The PDK used here is IHP SG13G2 with a modified .lib file: the timing, capacitance and power values were changed, while the .lef, .gds and wire RC files are unchanged. All results below are for the modified .lib, and differ from what the original PDK gives.

## config.mk

```make
export PLATFORM = ihp-sg13g2
export DESIGN_NAME = mem_stage
export DESIGN_NICKNAME = d
export VERILOG_FILES = /design/src/rtl/mem_stage.sv
export SDC_FILE = /design/constraint.sdc
export NUM_CORES = 1
export LEC_CHECK = 0
export BUFFER_PORTS_ARGS = -buffer_cell sg13g2_buf_2
export CORE_MARGIN = 20
export CORE_UTILIZATION = 46
export DETAILED_ROUTE_END_ITERATION = 7
export LIB_FILES = /design/modified/sg13g2_stdcell_typ_1p20V_25C.lib
export PLACE_DENSITY = 0.71
export SLEW_MARGIN = 20
export SYNTH_ARGS = -nofsm -noshare
export SYNTH_HDL_FRONTEND = slang
export SYNTH_SLANG_ARGS = --single-unit
```

## constraint.sdc

```tcl
create_clock -name clk_i -period 2.35 [get_ports clk_i]
set_input_delay 0.705 -clock clk_i [delete_from_list [all_inputs] [get_ports clk_i]]
set_output_delay 0.705 -clock clk_i [all_outputs]
set_load 0.05 [all_outputs]
```

## src/rtl/mem_stage.sv

```systemverilog
// MEM stage: multi-cycle data-memory access, upstream freeze and MEM/WB register.
// Optional misaligned-access trap enabled by defining MEM_ALIGN_CHECK_EN.
module mem_stage #(
    parameter int DATA_W = 32,
    parameter int CNT_W  = 16
) (
    input  logic              clk_i,
    input  logic              rst_i,
    input  logic              RegWrite_i,
    input  logic              MemToReg_i,
    input  logic              MemRead_i,
    input  logic              MemWrite_i,
    input  logic [DATA_W-1:0] ALUres_i,
    input  logic [DATA_W-1:0] RS2data_i,
    input  logic [4:0]        RegisterRd_i,
    output logic              mem_req_o,
    output logic              mem_we_o,
    output logic [DATA_W-1:0] mem_addr_o,
    output logic [DATA_W-1:0] mem_wdata_o,
    input  logic              mem_ack_i,
    input  logic [DATA_W-1:0] mem_rdata_i,
    output logic              stall_o,
    output logic              RegWrite_o,
    output logic              MemToReg_o,
    output logic [DATA_W-1:0] ALUres_o,
    output logic [DATA_W-1:0] ReadData_o,
    output logic [4:0]        RegisterRd_o,
    output logic [CNT_W-1:0]  stall_cycles_o
`ifdef MEM_ALIGN_CHECK_EN
    ,
    output logic              misalign_o
`endif
);

    typedef enum logic [1:0] {
        IDLE,
        REQ,
        DONE
    } state_t;

    state_t state_q, state_d;

    logic              mem_op;
    logic              issue;
    logic              misal;

    logic [DATA_W-1:0] addr_q, wdata_q, rdata_q;
    logic              we_q, rw_q, mtr_q;
    logic [4:0]        rd_q;

    logic              wb_rw_q, wb_rw_d;
    logic              wb_mtr_q, wb_mtr_d;
    logic [DATA_W-1:0] wb_alu_q, wb_alu_d;
    logic [DATA_W-1:0] wb_rdata_q, wb_rdata_d;
    logic [4:0]        wb_rd_q, wb_rd_d;

    logic [CNT_W-1:0]  cnt_q;

    assign mem_op = MemRead_i | MemWrite_i;

`ifdef MEM_ALIGN_CHECK_EN
    assign misal = mem_op & (ALUres_i[1:0] != 2'b00);
`else
    assign misal = 1'b0;
`endif

    assign issue = mem_op & ~misal;

    // State register
    always_ff @(posedge clk_i) begin
        if (!rst_i) state_q <= IDLE;
        else        state_q <= state_d;
    end

    // Next-state logic
    always_comb begin
        state_d = state_q;
        unique case (state_q)
            IDLE:    if (issue) state_d = REQ;
            REQ:     if (mem_ack_i) state_d = DONE;
            DONE:    state_d = IDLE;
            default: state_d = IDLE;
        endcase
    end

    // Memory interface and stall outputs
    always_comb begin
        stall_o     = 1'b0;
        mem_req_o   = 1'b0;
        mem_we_o    = 1'b0;
        mem_addr_o  = '0;
        mem_wdata_o = '0;
        unique case (state_q)
            IDLE: stall_o = issue;
            REQ: begin
                stall_o     = 1'b1;
                mem_req_o   = 1'b1;
                mem_we_o    = we_q;
                mem_addr_o  = addr_q;
                mem_wdata_o = wdata_q;
            end
            default: ;
        endcase
        if (!rst_i) stall_o = 1'b0;
    end

    // Hold registers capture the access and its read data
    always_ff @(posedge clk_i) begin
        if (!rst_i) begin
            addr_q  <= '0;
            wdata_q <= '0;
            rdata_q <= '0;
            we_q    <= 1'b0;
            rw_q    <= 1'b0;
            mtr_q   <= 1'b0;
            rd_q    <= '0;
        end else if (state_q == IDLE && issue) begin
            addr_q  <= ALUres_i;
            wdata_q <= RS2data_i;
            we_q    <= MemWrite_i;
            rw_q    <= RegWrite_i;
            mtr_q   <= MemToReg_i;
            rd_q    <= RegisterRd_i;
        end else if (state_q == REQ && mem_ack_i) begin
            rdata_q <= we_q ? '0 : mem_rdata_i;
        end
    end

    // MEM/WB next value: bubble, completed access, or pass-through
    always_comb begin
        wb_rw_d    = wb_rw_q;
        wb_mtr_d   = wb_mtr_q;
        wb_alu_d   = wb_alu_q;
        wb_rdata_d = wb_rdata_q;
        wb_rd_d    = wb_rd_q;
        if (stall_o || (state_q == IDLE && mem_op)) begin
            wb_rw_d  = 1'b0;
            wb_mtr_d = 1'b0;
            wb_rd_d  = '0;
        end else if (state_q == DONE) begin
            wb_rw_d    = rw_q;
            wb_mtr_d   = mtr_q;
            wb_alu_d   = addr_q;
            wb_rdata_d = rdata_q;
            wb_rd_d    = rd_q;
        end else begin
            wb_rw_d    = RegWrite_i;
            wb_mtr_d   = MemToReg_i;
            wb_alu_d   = ALUres_i;
            wb_rdata_d = '0;
            wb_rd_d    = RegisterRd_i;
        end
    end

    // MEM/WB register
    always_ff @(posedge clk_i) begin
        if (!rst_i) begin
            wb_rw_q    <= 1'b0;
            wb_mtr_q   <= 1'b0;
            wb_alu_q   <= '0;
            wb_rdata_q <= '0;
            wb_rd_q    <= '0;
        end else begin
            wb_rw_q    <= wb_rw_d;
            wb_mtr_q   <= wb_mtr_d;
            wb_alu_q   <= wb_alu_d;
            wb_rdata_q <= wb_rdata_d;
            wb_rd_q    <= wb_rd_d;
        end
    end

    assign RegWrite_o   = wb_rw_q;
    assign MemToReg_o   = wb_mtr_q;
    assign ALUres_o     = wb_alu_q;
    assign ReadData_o   = wb_rdata_q;
    assign RegisterRd_o = wb_rd_q;

    // Saturating count of stalled cycles
    always_ff @(posedge clk_i) begin
        if (!rst_i)                      cnt_q <= '0;
        else if (stall_o && cnt_q != '1) cnt_q <= cnt_q + 1'b1;
    end

    assign stall_cycles_o = cnt_q;

`ifdef MEM_ALIGN_CHECK_EN
    logic mis_q;

    // Misalign flag pulses alongside the bubble it causes
    always_ff @(posedge clk_i) begin
        if (!rst_i) mis_q <= 1'b0;
        else        mis_q <= (state_q == IDLE) & misal;
    end

    assign misalign_o = mis_q;
`endif

endmodule

```

## ihp-sg13g2_excerpts/config.mk

```make
# Excerpt of ihp-sg13g2/config.mk
# A value set with ?= is a default, which the design's own settings replace.
export DONT_USE_CELLS += \
sg13g2_lgcp_1 \
sg13g2_sighold \
sg13g2_slgcp_1 \
sg13g2_dfrbp_2
export IO_PLACER_V ?= Metal2
export IO_PLACER_H ?= Metal3
export CORE_MARGIN ?= 17.5
export PLACE_DENSITY ?= 0.65
export MIN_ROUTING_LAYER    ?= Metal2
export MAX_ROUTING_LAYER    ?= Metal5
```

## ihp-sg13g2_excerpts/tech.lef

```lef
# Excerpt of ihp-sg13g2/lef/sg13g2_tech.lef
LAYER Metal1
  TYPE ROUTING ;
  DIRECTION HORIZONTAL ;
  PITCH 0.42 ;
  WIDTH 0.16 ;
END Metal1
LAYER Metal2
  TYPE ROUTING ;
  DIRECTION VERTICAL ;
  PITCH 0.48 ;
  WIDTH 0.20 ;
END Metal2
LAYER Metal3
  TYPE ROUTING ;
  DIRECTION HORIZONTAL ;
  PITCH 0.42 ;
  WIDTH 0.20 ;
END Metal3
LAYER Metal4
  TYPE ROUTING ;
  DIRECTION VERTICAL ;
  PITCH 0.48 ;
  WIDTH 0.20 ;
END Metal4
LAYER Metal5
  TYPE ROUTING ;
  DIRECTION HORIZONTAL ;
  PITCH 0.42 ;
  WIDTH 0.20 ;
END Metal5
# Excerpt of ihp-sg13g2/lef/sg13g2_stdcell.lef
SITE CoreSite
  CLASS CORE ;
  SIZE 0.48 BY 3.78 ;
END CoreSite
```

## ihp-sg13g2_excerpts/setRC.tcl

```tcl
# Excerpt of ihp-sg13g2/setRC.tcl
# Resistance in kohm and capacitance in pF, per um of wire. Final timing uses extracted values instead.
set_layer_rc -layer Metal2 -resistance 2.53519E-03 -capacitance 1.69121E-04
set_layer_rc -layer Metal3 -resistance 1.54329E-03 -capacitance 1.82832E-04
set_layer_rc -layer Metal4 -resistance 6.31424E-04 -capacitance 1.66454E-04
set_layer_rc -layer Metal5 -resistance 6.84051E-04 -capacitance 8.57431E-05
set_wire_rc -signal -resistance 2.07259E-03 -capacitance 1.73072E-04
set_wire_rc -clock -resistance 2.48603E-03 -capacitance 1.44812E-04
```

## ihp-sg13g2_excerpts/modified/cells.lib

```liberty
/* modified .lib: these are not the original PDK's values */
/* Excerpt of the modified library that the flow read. It holds, for a selection of cell families,
   the type with the most total area after synthesis of run 1. It also covers part of the worst
   setup path after synthesis of run 1. Delay tables are given for some arcs of that path, cut to
   the rows and columns near its slews and loads. Further tables are examples, with their first few
   index points only. Other cells, attributes and tables are omitted. */
/* /design/modified/sg13g2_stdcell_typ_1p20V_25C.lib (modified) */
library (sg13g2_stdcell_typ_1p20V_25C) {
  delay_model : table_lookup;
  capacitive_load_unit (1,pf);
  leakage_power_unit : "1pW";
  time_unit : "1ns";
  voltage_unit : "1V";
  nom_voltage : 1.2;
  power_lut_template (POWER_7x7ds1) {
    variable_1 : input_transition_time;
    variable_2 : total_output_net_capacitance;
  }
  lu_table_template (TIMING_DELAY_7x7ds1) {
    variable_1 : input_net_transition;
    variable_2 : total_output_net_capacitance;
  }
  power_lut_template (passive_POWER_7x1ds1) {
    variable_1 : input_transition_time;
  }
  cell (sg13g2_a21oi_1) {
    area : 9.072;
    cell_leakage_power : 57.2385;
    pin (Y) {
      direction : "output";
      function : "!((A1*A2)+B1)";
      max_capacitance : 0.3;
      timing () {
        related_pin : "A1";
        timing_sense : negative_unate;
        timing_type : combinational;
        cell_rise (TIMING_DELAY_7x7ds1) {
          index_1 ("0.0186, 0.0966");
          index_2 ("0.001, 0.0234, 0.039");
          values ( \
            "0.0431574, 0.164407, 0.247237", \
            "0.066836, 0.194269, 0.277489" \
          );
        }
      }
    }
    pin (A1) {
      direction : "input";
      capacitance : 0.00247141;
      rise_capacitance : 0.00244845;
      fall_capacitance : 0.00249437;
    }
    pin (A2) {
      direction : "input";
      capacitance : 0.00250058;
      rise_capacitance : 0.00253857;
      fall_capacitance : 0.00246259;
    }
    pin (B1) {
      direction : "input";
      capacitance : 0.0023602;
      rise_capacitance : 0.00241802;
      fall_capacitance : 0.00230239;
    }
  }
  cell (sg13g2_and2_1) {
    area : 9.072;
    cell_leakage_power : 99.0792;
    pin (X) {
      direction : "output";
      function : "(A*B)";
      max_capacitance : 0.3;
      timing () {
        related_pin : "A";
        timing_sense : positive_unate;
        timing_type : combinational;
        cell_rise (TIMING_DELAY_7x7ds1) {
          index_1 ("0.0186, 0.0966");
          index_2 ("0.001, 0.0234");
          values ( \
            "0.0384525, 0.0783476", \
            "0.0571226, 0.0975821" \
          );
        }
      }
      internal_power () {
        related_pin : "B";
        rise_power (POWER_7x7ds1) {
          index_1 ("0.0186, 0.0966");
          index_2 ("0.001, 0.0234");
          values ( \
            "0.00786682, 0.00827199", \
            "0.00761862, 0.00798133" \
          );
        }
      }
    }
    pin (A) {
      direction : "input";
      capacitance : 0.00216118;
      rise_capacitance : 0.00216271;
      fall_capacitance : 0.00215963;
    }
    pin (B) {
      direction : "input";
      capacitance : 0.0021557;
      rise_capacitance : 0.00220107;
      fall_capacitance : 0.00211033;
    }
  }
  cell (sg13g2_buf_1) {
    area : 7.2576;
    cell_leakage_power : 50.7458;
    pin (X) {
      direction : "output";
      function : "A";
      max_capacitance : 0.3;
      timing () {
        related_pin : "A";
        timing_sense : positive_unate;
        timing_type : combinational;
        cell_rise (TIMING_DELAY_7x7ds1) {
          index_1 ("0.0186, 0.0966");
          index_2 ("0.001, 0.0234");
          values ( \
            "0.0323056, 0.0749548", \
            "0.0539333, 0.0969982" \
          );
        }
        cell_fall (TIMING_DELAY_7x7ds1) {
          index_1 ("0.0186, 0.0966");
          index_2 ("0.001, 0.0234");
          values ( \
            "0.0342539, 0.0701292", \
            "0.0555628, 0.0923884" \
          );
        }
      }
    }
    pin (A) {
      direction : "input";
      capacitance : 0.00203705;
      rise_capacitance : 0.00206346;
      fall_capacitance : 0.00201065;
    }
  }
  cell (sg13g2_dfrbpq_1) {
    area : 48.9888;
    cell_leakage_power : 342.046;
    pin (Q) {
      direction : "output";
      function : "IQ";
      max_capacitance : 0.3;
      timing () {
        related_pin : "CLK";
        timing_sense : non_unate;
        timing_type : rising_edge;
        cell_rise (TIMING_DELAY_7x7ds1) {
          index_1 ("0.0186, 0.0966, 0.174");
          index_2 ("0.001, 0.0234");
          values ( \
            "0.146933, 0.208263", \
            "0.18225, 0.24412", \
            "0.206379, 0.268135" \
          );
        }
      }
    }
    pin (CLK) {
      direction : "input";
      capacitance : 0.00252041;
      rise_capacitance : 0.00270211;
      fall_capacitance : 0.00230842;
      internal_power () {
        rise_power (passive_POWER_7x1ds1) {
          index_1 ("0.0186, 0.0966");
          values ( \
            "0.015576, 0.0150313" \
          );
        }
      }
    }
    pin (D) {
      direction : "input";
      capacitance : 0.00129185;
      rise_capacitance : 0.00128267;
      fall_capacitance : 0.00130105;
    }
    pin (RESET_B) {
      direction : "input";
      capacitance : 0.00462886;
      rise_capacitance : 0.0046379;
      fall_capacitance : 0.00462133;
    }
    ff (IQ,IQN) {
      clear : "RESET_B'";
      clocked_on : "CLK";
      next_state : "D";
    }
  }
  cell (sg13g2_inv_1) {
    area : 5.4432;
    cell_leakage_power : 49.1425;
    pin (Y) {
      direction : "output";
      function : "!(A)";
      max_capacitance : 0.3;
      timing () {
        related_pin : "A";
        timing_sense : negative_unate;
        timing_type : combinational;
        cell_fall (TIMING_DELAY_7x7ds1) {
          index_1 ("0.0186, 0.0966");
          index_2 ("0.001, 0.0234");
          values ( \
            "0.0137198, 0.0497823", \
            "0.0273821, 0.0813165" \
          );
        }
      }
    }
    pin (A) {
      direction : "input";
      capacitance : 0.00215059;
      rise_capacitance : 0.0021894;
      fall_capacitance : 0.00211178;
    }
  }
  cell (sg13g2_mux2_1) {
    area : 18.144;
    cell_leakage_power : 172.437;
    pin (X) {
      direction : "output";
      function : "(!S*A0)+(S*A1)";
      max_capacitance : 0.3;
      timing () {
        related_pin : "A0";
        timing_sense : positive_unate;
        timing_type : combinational;
        cell_rise (TIMING_DELAY_7x7ds1) {
          index_1 ("0.0186, 0.0966, 0.174");
          index_2 ("0.001, 0.0234, 0.039");
          values ( \
            "0.06221, 0.117818, 0.152772", \
            "0.0901744, 0.146045, 0.181074", \
            "0.109204, 0.165778, 0.20092" \
          );
        }
      }
      internal_power () {
        related_pin : "S";
        rise_power (POWER_7x7ds1) {
          index_1 ("0.0186, 0.0966");
          index_2 ("0.001, 0.0234, 0.039");
          values ( \
            "0.0159751, 0.016645, 0.0166934", \
            "0.0158144, 0.0164502, 0.016553" \
          );
        }
      }
    }
    pin (A0) {
      direction : "input";
      capacitance : 0.00244688;
      rise_capacitance : 0.00248425;
      fall_capacitance : 0.00240951;
    }
    pin (A1) {
      direction : "input";
      capacitance : 0.00253846;
      rise_capacitance : 0.00257567;
      fall_capacitance : 0.00250124;
    }
    pin (S) {
      direction : "input";
      capacitance : 0.00444427;
      rise_capacitance : 0.004485;
      fall_capacitance : 0.00440355;
    }
  }
  cell (sg13g2_nand2_1) {
    area : 7.2576;
    cell_leakage_power : 59.3093;
    pin (Y) {
      direction : "output";
      function : "!(A*B)";
      max_capacitance : 0.3;
      timing () {
        related_pin : "A";
        timing_sense : negative_unate;
        timing_type : combinational;
        cell_rise (TIMING_DELAY_7x7ds1) {
          index_1 ("0.0186, 0.0966, 0.174");
          index_2 ("0.001, 0.0234");
          values ( \
            "0.020219, 0.0773057", \
            "0.038898, 0.115267", \
            "0.0482196, 0.145344" \
          );
        }
      }
    }
    pin (A) {
      direction : "input";
      capacitance : 0.00259734;
      rise_capacitance : 0.00263488;
      fall_capacitance : 0.0025598;
    }
    pin (B) {
      direction : "input";
      capacitance : 0.00268031;
      rise_capacitance : 0.00278643;
      fall_capacitance : 0.00257418;
    }
  }
  cell (sg13g2_nor2_1) {
    area : 7.2576;
    cell_leakage_power : 31.5109;
    pin (Y) {
      direction : "output";
      function : "!(A+B)";
      max_capacitance : 0.3;
      timing () {
        related_pin : "A";
        timing_sense : negative_unate;
        timing_type : combinational;
        cell_rise (TIMING_DELAY_7x7ds1) {
          index_1 ("0.0186, 0.0966, 0.174");
          index_2 ("0.0234, 0.039, 0.0648, 0.108");
          values ( \
            "0.0933752, 0.141856, 0.221875, 0.355903", \
            "0.110182, 0.158825, 0.239168, 0.373366", \
            "0.124846, 0.17411, 0.254505, 0.388829" \
          );
        }
      }
    }
    pin (A) {
      direction : "input";
      capacitance : 0.00237173;
      rise_capacitance : 0.0023495;
      fall_capacitance : 0.00239396;
    }
    pin (B) {
      direction : "input";
      capacitance : 0.00227687;
      rise_capacitance : 0.00233436;
      fall_capacitance : 0.00221937;
    }
  }
  cell (sg13g2_o21ai_1) {
    area : 9.072;
    cell_leakage_power : 83.5824;
    pin (Y) {
      direction : "output";
      function : "!((A1+A2)*B1)";
      max_capacitance : 0.3;
      timing () {
        related_pin : "A1";
        timing_sense : negative_unate;
        timing_type : combinational;
        cell_rise (TIMING_DELAY_7x7ds1) {
          index_1 ("0.0186, 0.0966");
          index_2 ("0.001, 0.0234, 0.039");
          values ( \
            "0.0360944, 0.120759, 0.178731", \
            "0.0514881, 0.138257, 0.196383" \
          );
        }
      }
    }
    pin (A1) {
      direction : "input";
      capacitance : 0.00360756;
      rise_capacitance : 0.00370667;
      fall_capacitance : 0.00350844;
    }
    pin (A2) {
      direction : "input";
      capacitance : 0.00357444;
      rise_capacitance : 0.00377447;
      fall_capacitance : 0.00337442;
    }
    pin (B1) {
      direction : "input";
      capacitance : 0.0034343;
      rise_capacitance : 0.00353059;
      fall_capacitance : 0.00333801;
    }
  }
  cell (sg13g2_or4_1) {
    area : 14.5152;
    cell_leakage_power : 52.1258;
    pin (X) {
      direction : "output";
      function : "(A+B+C+D)";
      max_capacitance : 0.3;
      timing () {
        related_pin : "A";
        timing_sense : positive_unate;
        timing_type : combinational;
        cell_rise (TIMING_DELAY_7x7ds1) {
          index_1 ("0.0186, 0.0966, 0.174");
          index_2 ("0.001, 0.0234");
          values ( \
            "0.060795, 0.123472", \
            "0.099567, 0.162106", \
            "0.126359, 0.19001" \
          );
        }
      }
    }
    pin (A) {
      direction : "input";
      capacitance : 0.00253609;
      rise_capacitance : 0.002549;
      fall_capacitance : 0.00252319;
    }
    pin (B) {
      direction : "input";
      capacitance : 0.00244721;
      rise_capacitance : 0.00248161;
      fall_capacitance : 0.00241282;
    }
    pin (C) {
      direction : "input";
      capacitance : 0.0024151;
      rise_capacitance : 0.00246506;
      fall_capacitance : 0.00236515;
    }
    pin (D) {
      direction : "input";
      capacitance : 0.00233464;
      rise_capacitance : 0.00243684;
      fall_capacitance : 0.00223245;
    }
  }
  cell (sg13g2_tiehi) {
    area : 7.2576;
    cell_leakage_power : 40.6463;
    pin (L_HI) {
      direction : "output";
      function : "1";
    }
  }
}
```

(results with the modified .lib)
* Use of the excerpt's cells after synthesis of run 1
** Instances and area
- dfrbpq_1 :: number 193, total area 9454.8 um^2
- mux2_1 :: number 113, total area 2050.3 um^2
- and2_1 :: number 143, total area 1297.3 um^2
- a21oi_1 :: number 109, total area 988.8 um^2
- nand2_1 :: number 123, total area 892.7 um^2
- buf_1 :: number 65, total area 471.7 um^2
- nor2_1 :: number 19, total area 137.9 um^2
- inv_1 :: number 9, total area 49.0 um^2
- o21ai_1 :: number 3, total area 27.2 um^2
- or4_1 :: number 1, total area 14.5 um^2
- tiehi :: number 1, total area 7.3 um^2
- other types (15) :: number 149, total area 1469.6 um^2
- all cells :: number 928, total area 16861.1 um^2

* Slew, load and delay along the worst setup path after synthesis of run 1
No wires, ideal clock.
** Launch
- Path type :: input to output
- Input arrival :: 0.7050 ns
** Arc by arc
- buf_1 :: pins A to X, transitions rise to rise, slew at the input 0.0000 ns, fanout 6, output load 0.0129 pF, cell delay 0.0498 ns
- inv_1 :: pins A to Y, transitions rise to fall, slew at the input 0.0401 ns, fanout 1, output load 0.0020 pF, cell delay 0.0193 ns
- buf_1 :: pins A to X, transitions fall to fall, slew at the input 0.0120 ns, fanout 8, output load 0.0161 pF, cell delay 0.0566 ns
- buf_1 :: pins A to X, transitions fall to fall, slew at the input 0.0379 ns, fanout 10, output load 0.0233 pF, cell delay 0.0754 ns
- nor2_1 :: pins A to Y, transitions fall to rise, slew at the input 0.0518 ns, fanout 1, output load 0.0500 pF, cell delay 0.1832 ns
** End of the path
- Data arrival time :: 1.0894 ns
- Data required time :: 1.6450 ns
- Path slack :: 0.5556 ns

(results with the modified .lib)
==> insert_results.sql, run 1 <==
INSERT INTO impl_metrics (metric_group, metric, value, unit) VALUES
('outcome', 'run_status', 'finished, violations left', ''),
('outcome', 'failed_checks', 'fanout limit', ''),
('yosys', 'post_synth_main_area_contributors', 'sg13g2_dfrbpq_1 56%, sg13g2_mux2_1 12%, sg13g2_and2_1 7.7%, sg13g2_a21oi_1 5.9%, sg13g2_nand2_1 5.3%', ''),
('yosys', 'netlist_instances', '928', ''),
('routing', 'drt_wl_total', '36600', 'um'),
('clock_tree', 'insertion_delay', '0.23', 'ns'),
('yosys', 'synth-main-ff-cell', 'sg13g2_dfrbpq_1', ''),
('setup_path', 'worst_setup_path_end_kind', 'output pin', ''),
('yosys', 'post_synth_and_or_nand_nor_area_fraction', '0.216', ''),
('setup_path', 'rr_endpoint', 'rdata_q[30]', ''),
('setup_path', 'setup.worst_path.start', 'state_q[1]', ''),
('timing', 'fanout_violations', '1', ''),
('global_route', 'grt_pass1_vias', '7881', ''),
('place', 'gp_congestion', '0.588', ''),
('layout', 'finalNonFillerCells', '1455', ''),
('setup_path', 'crit_end', 'mem_addr_o[7]', ''),
('timing', 'worst_slew_pin_slew', '0.427', 'ns'),
('timing', 'tns', '0', 'ns'),
('timing', 'report.final.slew_viol_count', '0', ''),
('yosys', 'yosys.area.top_type', 'sg13g2_dfrbpq_1', ''),
('timing', 'final-setup-viol-count', '0', ''),
('clock_tree', 'cts_resized', '0', ''),
('clock_tree', 'postCtsSetupBuffers', '0', ''),
('layout', 'layout_cell_share_with_drive_strength_beyond_1', '0.219', ''),
('global_route', 'globalRouteTotalUtil', '0.0897', ''),
('clock_tree', 'holdBufCountCts', '0', ''),
('setup_path', 'required', '1.64', 'ns'),
('power', 'total_leakage_power', '630', 'nW'),
('setup_path', 'crit_path_cell_chain', 'nor2b_1 > buf_1 > buf_1 > buf_1 > and2_1 > buf_2', ''),
('routing', 'drt_first_pass_iters', '4', ''),
('die', 'initial_core_util', '0.477', ''),
('setup_path', 'critPathSlowestCell', 'sg13g2_dfrbpq_1', ''),
('setup_path', 'worst-endpoint-arrival', '1.12', 'ns'),
('yosys', 'syn_area_per_cell', '18.2', 'um2'),
('die', 'tap_cell_count', '0', ''),
('global_route', 'grt_max_degree', '17', ''),
('die', 'die_h', '231', 'um'),
('yosys', 'ys_seq_area_frac', '0.561', ''),
('yosys', 'cell_area_after_technology_mapping', '0.0169', 'mm2'),
('setup_path', 'critical_path_peak_fanout', '8', ''),
('place', 'port-buffer-count', '261', ''),
('yosys', 'synthDominantCellAreaShare', '0.561', ''),
('timing', 'fmax', '549', 'MHz'),
('setup_path', 'cpMostUsedCell', 'sg13g2_buf_1', ''),
('setup_path', 'register_to_register_path_depth', '9', ''),
('clock_tree', 'cts_made_buffers', '49', ''),
('place', 'dp_cells', '1405', ''),
('die', 'design.core.area', '0.0354', 'mm2'),
('setup_path', 'crit-reg2reg-launch', 'state_q[1]', ''),
('global_route', 'grt_first_pass_wirelength', '55400', 'um'),
('routing', 'drt_iter0_markers', '239', ''),
('timing', 'final_period_minus_worst_setup_slack', '1.82', 'ns'),
('setup_path', 'critical_path.max_stage_delay', '0.22', 'ns'),
('die', 'io_pins', '262', ''),
('routing', 'routed_wire_length_per_instance', '25.1', 'um'),
('setup_path', 'ff2ff_setup_slack', '0.96', 'ns'),
('power', 'power_density', '472', 'mW/mm2'),
('yosys', 'ys_ff_latch', '193', ''),
('routing', 'num_vias', '7421', ''),
('layout', 'antenna_cells_inserted', '0', ''),
('clock_tree', 'htreeDepth', '5', ''),
('flow_run', 'max-cap-violations', '0', ''),
('yosys', 'most_common_cell_in_the_synthesized_netlist', 'sg13g2_dfrbpq_1', ''),
('yosys', 'yosys_warnings', '1', ''),
('setup_path', 'setup.worst_path.class', 'flip-flop to output pin', ''),
('timing', 'worst_skew', '0.0225', 'ns'),
('global_route', 'grt_antenna_before_repair', '0', ''),
('die', 'die-width', '231', 'um'),
('routing', 'drcViolationCount', '0', ''),
('timing', 'slew_headroom', '0.830', ''),
('timing', 'final_min_period_over_clock_period', '0.775', '');
[kinds of logic after synthesis]
family / after synthesis
and+or+nand+nor: 418
other: 1
DFF: 193
muxes: 113
AOI/OAI and AO/OA: 115
buffers and inverters: 88
[per-stage QoR]
| stage | area (um2) | setup WS, ns | hold WS, ns | util | power (mW) |
|---|---|---|---|---|---|
| after floorplan | 18300 | 0.556 | 0.245 | - | 7.40 |
| after global placement | 20800 | 0.544 | 0.252 | 0.588 | 7.66 |
| after detailed placement | 20800 | 0.539 | 0.254 | 0.588 | 7.68 |
| after CTS | 22300 | 0.464 | 0.249 | 0.630 | 10.6 |
| after global routing | 22300 | 0.411 | 0.176 | 0.630 | 10.8 |
| final | 22300 | 0.528 | 0.238 | 0.630 | 10.5 |
[cells in the final DEF (no fill, tap or decap)]
cell type        synthesis  layout
sg13g2_tiehi             1     193
sg13g2_dfrbpq_1        193     193
sg13g2_buf_2            13     266
sg13g2_nand2_1         123     123
sg13g2_buf_8             0      34
sg13g2_nor2_1           19      19
sg13g2_inv_1             9       9
sg13g2_nand2_2           1       1
sg13g2_nand2b_1         67      67
sg13g2_mux2_1          113     113
sg13g2_o21ai_1           3       3
sg13g2_or2_1             1       1
sg13g2_buf_16            0      16
sg13g2_nor3_1            9       9
sg13g2_and2_1          143     143
sg13g2_nand4_1          37      37
sg13g2_or4_1             1       1
sg13g2_nor4_1            8       8
sg13g2_nand3_1           3       3
sg13g2_a21oi_1         109     109
sg13g2_a22oi_1           2       2
sg13g2_and3_1            1       1
sg13g2_nor4_2            1       1
sg13g2_a221oi_1          1       1
sg13g2_or3_1             1       1
sg13g2_nor2b_1           3       3
sg13g2_buf_1            65      98
[power breakdown]
part | total [mW] | internal, mW | switching [mW]
Sequential | 6.66 | 6.60 | 0.0640
Clock | 2.89 | 1.96 | 0.931
Combinational | 0.979 | 0.506 | 0.473
Total | 10.5 | 9.06 | 1.47
[registers in the layout, indices dropped and copies added (netlist names)]
signal          count
ALUres_o           32
RegisterRd_o        5
we_q                1
addr_q             32
mtr_q               1
state_q             2
rdata_q            32
rd_q                5
rw_q                1
RegWrite_o          1
stall_cycles_o     16
MemToReg_o          1
ReadData_o         32
wdata_q            32
[worst min-delay path by stage]
stage / end / startpoint / slack [ns] / cells after the start
2_1_floorplan: MemToReg_o / mtr_q / 0.25 / 2
3_3_place_gp: ReadData_o[8] / rdata_q[8] / 0.25 / 2
3_5_place_dp: ReadData_o[14] / rdata_q[14] / 0.25 / 2
4_1_cts: ReadData_o[31] / rdata_q[31] / 0.25 / 2
5_1_grt: ReadData_o[31] / rdata_q[31] / 0.18 / 2
6_report: ReadData_o[31] / rdata_q[31] / 0.24 / 2
[per-layer routing]
layer | global-route usage | vias to the layer above | wire length, um
Metal1 | - | 4131 | -
Metal2 | 0.222 | 3226 | 19600
Metal3 | 0.144 | 64 | 16500
Metal4 | 0.000568 | 0 | 465
Metal5 | 0 | - | 0
[critical path: cells and delay by family (launching register included)]
family        cells  cell delay (ns)
flops             1             0.22
buf+inv           4             0.45
simple gates      2             0.24
[area by class of cell]
type	instances	area [um2]
repair buffers	364	3140
clock buffers	50	1510
multi-input cells	646	6750
tie cells	193	1400
inverters	9	49.0
flip-flops and latches	193	9450
fillers	1836	13100
Power figures use the tool's default switching activity.
==> inputs of run 2 (changes only) <==
--- a/config.mk
+++ b/config.mk
@@ -5,6 +5,7 @@
 export SDC_FILE = /design/constraint.sdc
 export NUM_CORES = 1
 export LEC_CHECK = 0
+export ABC_AREA = 1
 export BUFFER_PORTS_ARGS = -buffer_cell sg13g2_buf_2
 export CORE_MARGIN = 20
 export CORE_UTILIZATION = 46
==> constraint.sdc (replaced) <==
create_clock -name clk_i -period 1.8 [get_ports clk_i]
set_input_delay 0.54 -clock clk_i [delete_from_list [all_inputs] [get_ports clk_i]]
set_output_delay 0.54 -clock clk_i [all_outputs]
set_load 0.05 [all_outputs]
(results with the modified .lib)
==> run 2 against run 1 <==
  * The flow still finishes with violations (fanout limit)
  * Sequential cell count unchanged
  * Hold slack worse by 0.0074 ns
  * Non-clock buffer count up 12
  * Clock-buffer cell count unchanged
  * Total power up 33%
  * Clock power is 31% higher
==> insert_results.sql, run 2 <==
INSERT INTO impl_metrics (metric_group, metric, value, unit) VALUES
('yosys', 'synth_compound_gate_area_share', '0.0780', ''),
('yosys', 'cell_area_after_technology_mapping', '0.0167', 'mm2'),
('yosys', 'yosys_warnings', '1', ''),
('die', 'io_pins', '262', ''),
('timing', 'grt_setup_unrepaired', 'false', ''),
('routing', 'drt_wl_total', '37800', 'um'),
('die', 'tap_cell_count', '0', ''),
('layout', 'areaGrowthSynthToFinish', '32.7', '%'),
('hold_path', 'hold_path.class', 'flip-flop to flip-flop', ''),
('clock_tree', 'cts_tree', 'built', ''),
('setup_path', 'crit_path_cell_chain', 'inv_1 > nor2_1 > inv_2 > buf_1 > buf_1 > buf_1 > nor2b_1 > buf_2', ''),
('power', 'power_density', '634', 'mW/mm2'),
('routing', 'count_of_antenna_violating_nets_left_after_detailed_routing', '0', ''),
('setup_path', 'setup.worst_path.class', 'flip-flop to output pin', ''),
('yosys', 'post_synth_main_area_contributors', 'sg13g2_dfrbpq_1 57%, sg13g2_nor2_1 13%, sg13g2_nor3_1 7.0%, sg13g2_a21oi_1 6.4%, sg13g2_nor2b_1 5.8%', ''),
('routing', 'metal4_length', '760', 'um'),
('routing', 'routed_wire_length_per_instance', '23.8', 'um'),
('place', 'gp_congestion', '0.592', ''),
('die', 'design.core.area', '0.0352', 'mm2'),
('routing', 'drt_first_pass_iters', '5', ''),
('layout', 'utilization', '0.629', ''),
('power', 'post-layout-total-power', '14.0', 'mW'),
('clock_tree', 'clock_path_buffers', '3', ''),
('setup_path', 'critPathSlowestCell', 'sg13g2_dfrbpq_1', ''),
('clock_tree', 'postCtsSetupBuffers', '0', ''),
('global_route', 'grt_max_degree', '17', ''),
('global_route', 'gr-total-overflow', '0', ''),
('layout', 'final_net_count', '1696', ''),
('global_route', 'grt_antenna_before_repair', '0', ''),
('clock_tree', 'holdBufCountCts', '0', ''),
('die', 'die-width', '230', 'um'),
('yosys', 'yosys.area.top_type', 'sg13g2_dfrbpq_1', ''),
('place', 'hpwl', '30600', 'um'),
('yosys', 'yosys-top-cells-count', '310 x sg13g2_nor2_1, 193 x sg13g2_dfrbpq_1, 128 x sg13g2_nor3_1, 117 x sg13g2_a21oi_1, 106 x sg13g2_nor2b_1', ''),
('layout', 'layout_common_cells', '310 x sg13g2_nor2_1, 265 x sg13g2_buf_2, 193 x sg13g2_dfrbpq_1, 193 x sg13g2_tiehi, 128 x sg13g2_nor3_1', ''),
('timing', 'slew_headroom', '0.898', ''),
('setup_path', 'crit_family', 'buffers and inverters', ''),
('place', 'port-buffer-count', '261', ''),
('routing', 'metal2Wirelength', '19800', 'um'),
('flow_run', 'max-cap-violations', '0', ''),
('yosys', 'post_synth_xor_area_fraction', '0.00783', ''),
('timing', 'final_min_period_over_clock_period', '0.842', ''),
('yosys', 'synth_comb_area_leader', 'simple AND/OR/NAND/NOR gates', ''),
('die', 'initial_core_util', '0.474', ''),
('clock_tree', 'htreeDepth', '5', ''),
('yosys', 'ys_ff_latch', '193', ''),
('setup_path', 'critical_path.max_stage_delay', '0.17', 'ns'),
('setup_path', 'worst-endpoint-arrival', '0.98', 'ns'),
('power', 'psw', '2.16', 'mW'),
('yosys', 'synthDominantCellAreaShare', '0.567', ''),
('clock_tree', 'clock_transition_at_path_regs', '0.02', 'ns'),
('clock_tree', 'insertion_delay', '0.22', 'ns'),
('setup_path', 'cpMostUsedCell', 'sg13g2_buf_1', ''),
('clock_tree', 'cts.root.buffer_cell', 'sg13g2_buf_8', ''),
('routing', 'drt_iter0_markers', '319', ''),
('timing', 'worst_slew_pin_slew', '0.257', 'ns'),
('layout', 'layout_cell_share_with_drive_strength_beyond_1', '0.219', ''),
('power', 'total_leakage_power', '592', 'nW'),
('setup_path', 'critical_path.startpoint_type', 'flip-flop', ''),
('outcome', 'run_status', 'finished, violations left', ''),
('timing', 'report.final.slew_viol_count', '0', ''),
('yosys', 'syn_area_per_cell', '15.9', 'um2'),
('global_route', 'globalRouteTotalUtil', '0.0935', ''),
('layout', 'final.fill_count', '1953', ''),
('power', 'power_frac_comb', '0.098', ''),
('power', 'power.switching_fraction', '0.154', ''),
('timing', 'tns', '0', 'ns'),
('layout', 'multi_input_comb_area', '0.00634', 'mm2'),
('die', 'placementRows', '49', ''),
('routing', 'wl_metal3', '17200', 'um'),
('timing', 'number_of_hold_slack_violations_in_the_final_timing_report', '0', ''),
('power', 'clock_power_share', '0.269', ''),
('timing', 'fanout_violations', '1', ''),
('global_route', 'grt_first_pass_wirelength', '58300', 'um'),
('setup_path', 'worst_setup_path_end_kind', 'output pin', ''),
('timing', 'hold_ws', '0.230', 'ns'),
('timing', 'final-setup-viol-count', '0', ''),
('timing', 'fmax', '660', 'MHz'),
('outcome', 'failed_checks', 'fanout limit', ''),
('power', 'cell_internal_pwr', '11.9', 'mW'),
('power', 'pwr-share-seq', '0.633', ''),
('yosys', 'ys_seq_area_frac', '0.567', ''),
('setup_path', 'required', '1.26', 'ns'),
('layout', 'layout.cells.most_common', 'sg13g2_nor2_1', ''),
('yosys', 'synth-main-ff-cell', 'sg13g2_dfrbpq_1', ''),
('yosys', 'post_synth_and_or_nand_nor_area_fraction', '0.294', ''),
('setup_path', 'critical_path_peak_fanout', '8', ''),
('timing', 'final_period_minus_worst_setup_slack', '1.52', 'ns'),
('routing', 'detail_route.vias_per_cell', '5.08', ''),
('clock_tree', 'cts_resized', '0', ''),
('routing', 'drcViolationCount', '0', ''),
('die', 'die_h', '230', 'um'),
('yosys', 'synthMuxAreaShare', '0', ''),
('yosys', 'synth_cell_types', '22', ''),
('power', 'max-vdd-ir-drop', '8.92', 'mV'),
('yosys', 'netlist_instances', '1051', ''),
('routing', 'num_vias', '8064', ''),
('clock_tree', 'numClockSinks', '193', ''),
('yosys', 'most_common_cell_in_the_synthesized_netlist', 'sg13g2_nor2_1', ''),
('timing', 'worst_skew', '0.00498', 'ns'),
('setup_path', 'worstPathBufferInverterCount', '6', ''),
('clock_tree', 'cts_made_buffers', '49', ''),
('layout', 'layout.area.seq', '0.00945', 'mm2'),
('layout', 'antenna_cells_inserted', '0', ''),
('die', 'die_area', '0.0531', 'mm2'),
('global_route', 'grt_pass1_vias', '8564', '');
## run 2: final cells by class
class	count	area share
inverters	38	0.0100
tie cells	193	0.0633
flip-flops and latches	193	0.427
repair buffers	376	0.145
clock buffers	50	0.0683
multi-input cells	737	0.287
## run 2: tightest hold or removal path: stages, from the launching register on
cell and delay (ns):
sg13g2_dfrbpq_1 0.16, sg13g2_nor2_1 0.03, sg13g2_nor3_1 0.02
## run 2: stage by stage
step           setup slack (ns)  instances  instance area [um2]
2_1_floorplan             0.452       1243                18100
3_3_place_gp              0.374       1537                20600
3_5_place_dp              0.376       1537                20600
4_1_cts                   0.222       1587                22100
5_1_grt                   0.127       1587                22100
6_report                  0.284       1587                22100
## run 2: path summary, 6_finish.rpt
path | startpoint | to | slack, ns | depth (start not counted)
max | state_q[0] | mem_addr_o[19] | 0.28 | 8
min reg2reg | wdata_q[28] | wdata_q[28] | 0.23 | 2
min | wdata_q[28] | wdata_q[28] | 0.23 | 2
max reg2reg | state_q[0] | rdata_q[22] | 0.60 | 11
## run 2: routing by layer
layer | track usage | vias up | part of all wire
Metal3 | 0.156 | 95 | 0.46
Metal5 | 0 | - | 0.000079
Metal2 | 0.225 | 3512 | 0.52
Metal1 | - | 4455 | -
Metal4 | 0.00106 | 2 | 0.020
## run 2: cell families after synthesis
logic type	count (synthesis)
AND/OR/NAND/NOR	589
flip-flops	193
AO/OA/AOI/OAI	139
buffers and inverters	120
XOR/XNOR	9
other	1
## run 2: power groups by stage
stage	Sequential (mW)	Clock (mW)	Combinational, mW
after global routing	8.91	4.00	1.52
after global placement	8.92	0	1.36
after detailed placement	8.93	0	1.38
after floorplan	9.05	0	0.797
final	8.89	3.78	1.38
after CTS	8.89	3.82	1.38
==> inputs of run 3 (changes only) <==
==> constraint.sdc (replaced) <==
create_clock -name clk_i -period 1.5 [get_ports clk_i]
set_input_delay 0.45 -clock clk_i [delete_from_list [all_inputs] [get_ports clk_i]]
set_output_delay 0.45 -clock clk_i [all_outputs]
set_load 0.05 [all_outputs]
(results with the modified .lib)
==> run 3 against run 2 <==
  * The run still ends with fanout limit unresolved
  * Register-to-register slack got worse by 0.22 ns
  * Clock-buffer cell count stayed put
  * Final cell count increased by 0.50%
  * Design area increased by 0.24%
  * Sequential cell count unchanged
  * Total power rose by 20%
  * Non-clock buffer count rose by 8
  * Largest cell class unchanged
  * Highest routed layer unchanged
==> insert_results.sql, run 3 (same netlist as run 2, synthesis figures left out) <==
INSERT INTO impl_metrics (metric_group, metric, value, unit) VALUES
('outcome', 'run_status', 'finished, violations left', ''),
('outcome', 'failed_checks', 'fanout limit', ''),
('timing', 'number_of_hold_slack_violations_in_the_final_timing_report', '0', ''),
('setup_path', 'setup.worst_path.class', 'flip-flop to output pin', ''),
('setup_path', 'worst-endpoint-arrival', '0.90', 'ns'),
('hold_path', 'hold_path.class', 'flip-flop to flip-flop', ''),
('setup_path', 'critical_path_peak_fanout', '8', ''),
('routing', 'num_vias', '8133', ''),
('timing', 'final_min_period_over_clock_period', '0.897', ''),
('place', 'hpwl', '30800', 'um'),
('place', 'port-buffer-count', '261', ''),
('setup_path', 'critical_path.startpoint_type', 'flip-flop', ''),
('clock_tree', 'htreeDepth', '5', ''),
('routing', 'drt_first_pass_iters', '4', ''),
('clock_tree', 'cts_made_buffers', '49', ''),
('power', 'power_density', '760', 'mW/mm2'),
('global_route', 'gr-usage-metal4', '0.000490', ''),
('timing', 'fmax', '743', 'MHz'),
('timing', 'slew_headroom', '0.928', ''),
('timing', 'post-route-worst-setup-slack', '0.155', 'ns'),
('die', 'die-width', '230', 'um'),
('flow_run', 'max-cap-violations', '0', ''),
('clock_tree', 'cts_resized', '0', ''),
('setup_path', 'cpMostUsedCell', 'sg13g2_buf_1', ''),
('setup_path', 'worst_setup_path_end_kind', 'output pin', ''),
('power', 'max-vdd-ir-drop', '7.61', 'mV'),
('routing', 'detail_route.vias_per_cell', '5.10', ''),
('clock_tree', 'insertion_delay', '0.22', 'ns'),
('die', 'tap_cell_count', '0', ''),
('layout', 'layout.area.seq', '0.00945', 'mm2'),
('setup_path', 'required', '1.05', 'ns'),
('layout', 'final.fill_count', '1875', ''),
('die', 'placementRows', '49', ''),
('global_route', 'grt_util_metal3', '0.155', ''),
('setup_path', 'crit_path_cell_chain', 'inv_1 > nor2_1 > inv_2 > buf_1 > buf_1 > buf_1 > nor2b_1 > buf_2', ''),
('timing', 'final_period_minus_worst_setup_slack', '1.35', 'ns'),
('timing', 'fanout_violations', '1', ''),
('timing', 'grt_setup_unrepaired', 'false', ''),
('place', 'place_ws', '0.225', 'ns'),
('setup_path', 'ff2ff_setup_slack', '0.38', 'ns'),
('timing', 'worst_slew_pin_slew', '0.181', 'ns'),
('clock_tree', 'numClockSinks', '193', ''),
('routing', 'metal4_length', '640', 'um'),
('routing', 'drt_wl_total', '38200', 'um'),
('die', 'die_h', '230', 'um'),
('routing', 'routed_wire_length_per_instance', '24.0', 'um'),
('routing', 'drt_iter0_markers', '354', ''),
('clock_tree', 'holdBufCountCts', '0', ''),
('timing', 'report.final.slew_viol_count', '0', ''),
('routing', 'metal2Wirelength', '20300', 'um'),
('die', 'initial_core_util', '0.474', ''),
('routing', 'drcViolationCount', '0', ''),
('global_route', 'grt_antenna_before_repair', '0', ''),
('global_route', 'grt_pass1_vias', '8489', ''),
('setup_path', 'critPathSlowestCell', 'sg13g2_dfrbpq_1', ''),
('global_route', 'globalRouteTotalUtil', '0.0950', ''),
('power', 'total_leakage_power', '602', 'nW'),
('die', 'io_pins', '262', ''),
('clock_tree', 'clock_path_buffers', '3', ''),
('layout', 'multi_input_comb_area', '0.00634', 'mm2'),
('global_route', 'global_route.usage.metal2', '0.233', ''),
('layout', 'layout_cell_share_with_drive_strength_beyond_1', '0.216', ''),
('layout', 'layout_common_cells', '310 x sg13g2_nor2_1, 262 x sg13g2_buf_2, 193 x sg13g2_dfrbpq_1, 193 x sg13g2_tiehi, 128 x sg13g2_nor3_1', ''),
('layout', 'antenna_cells_inserted', '0', ''),
('layout', 'areaGrowthSynthToFinish', '33.0', '%'),
('clock_tree', 'cts_tree', 'built', ''),
('global_route', 'grt_first_pass_wirelength', '59000', 'um'),
('clock_tree', 'clock_transition_at_path_regs', '0.02', 'ns'),
('place', 'gp_congestion', '0.582', ''),
('global_route', 'gr-total-overflow', '0', ''),
('routing', 'count_of_antenna_violating_nets_left_after_detailed_routing', '0', ''),
('setup_path', 'critical_path.max_stage_delay', '0.17', 'ns'),
('routing', 'wl_metal3', '17300', 'um'),
('layout', 'layout.cells.most_common', 'sg13g2_nor2_1', ''),
('die', 'die_area', '0.0531', 'mm2'),
('timing', 'final-setup-viol-count', '0', ''),
('die', 'design.core.area', '0.0352', 'mm2'),
('global_route', 'grt_max_degree', '17', ''),
('timing', 'hold_ws', '0.230', 'ns'),
('timing', 'tns', '0', 'ns'),
('global_route', 'gr-max-usage-layer', 'Metal2', ''),
('clock_tree', 'cts.root.buffer_cell', 'sg13g2_buf_8', ''),
('clock_tree', 'postCtsSetupBuffers', '0', ''),
('timing', 'worst_skew', '0.00326', 'ns'),
('layout', 'final_net_count', '1704', '');
[run 3: cell count changes in the layout (fill, tap and decap cells not counted), sizes merged]
cell,delta
buf,+8
[run 3: critical path: cells and delay by family, from the launching register on]
kind          cells  cell delay [ns]
flops             1             0.17
buf+inv           6             0.41
simple gates      2             0.09
[run 3: path summary, 6_finish.rpt]
| kind | start | endpoint | cells after the start |
|---|---|---|---|
| min reg2reg | wdata_q[19] | wdata_q[19] | 2 |
| max | state_q[0] | mem_addr_o[13] | 8 |
| max reg2reg | stall_cycles_o[0] | stall_cycles_o[13] | 13 |
| min | wdata_q[19] | wdata_q[19] | 2 |
[run 3: layout make-up]
type / count / area share
flip-flops and latches: 193 / 0.426
tie cells: 193 / 0.0631
multi-input cells: 737 / 0.286
inverters: 38 / 0.00997
clock buffers: 50 / 0.0682
repair buffers: 384 / 0.147
[run 3: through the flow]
stage,utilization,std cells,cell area [um2],power [mW]
5_1_grt,0.630,1595,22200,17.3
4_1_cts,0.630,1595,22200,16.9
6_report,0.630,1595,22200,16.9
3_5_place_dp,0.587,1545,20700,12.4
2_1_floorplan,-,1243,18100,11.8
3_3_place_gp,0.587,1545,20700,12.3
[run 3: metal layers]
| metal | up-vias | share of wire |
|---|---|---|
| Metal2 | 3575 | 0.53 |
| Metal1 | 4462 | - |
| Metal4 | 2 | 0.017 |
| Metal5 | - | 0.00044 |
| Metal3 | 94 | 0.45 |
[run 3: report_power, final]
part	internal, mW	switching (mW)	total [mW]
logic	0.667	0.992	1.66
registers	10.5	0.134	10.7
clock network	3.07	1.48	4.55
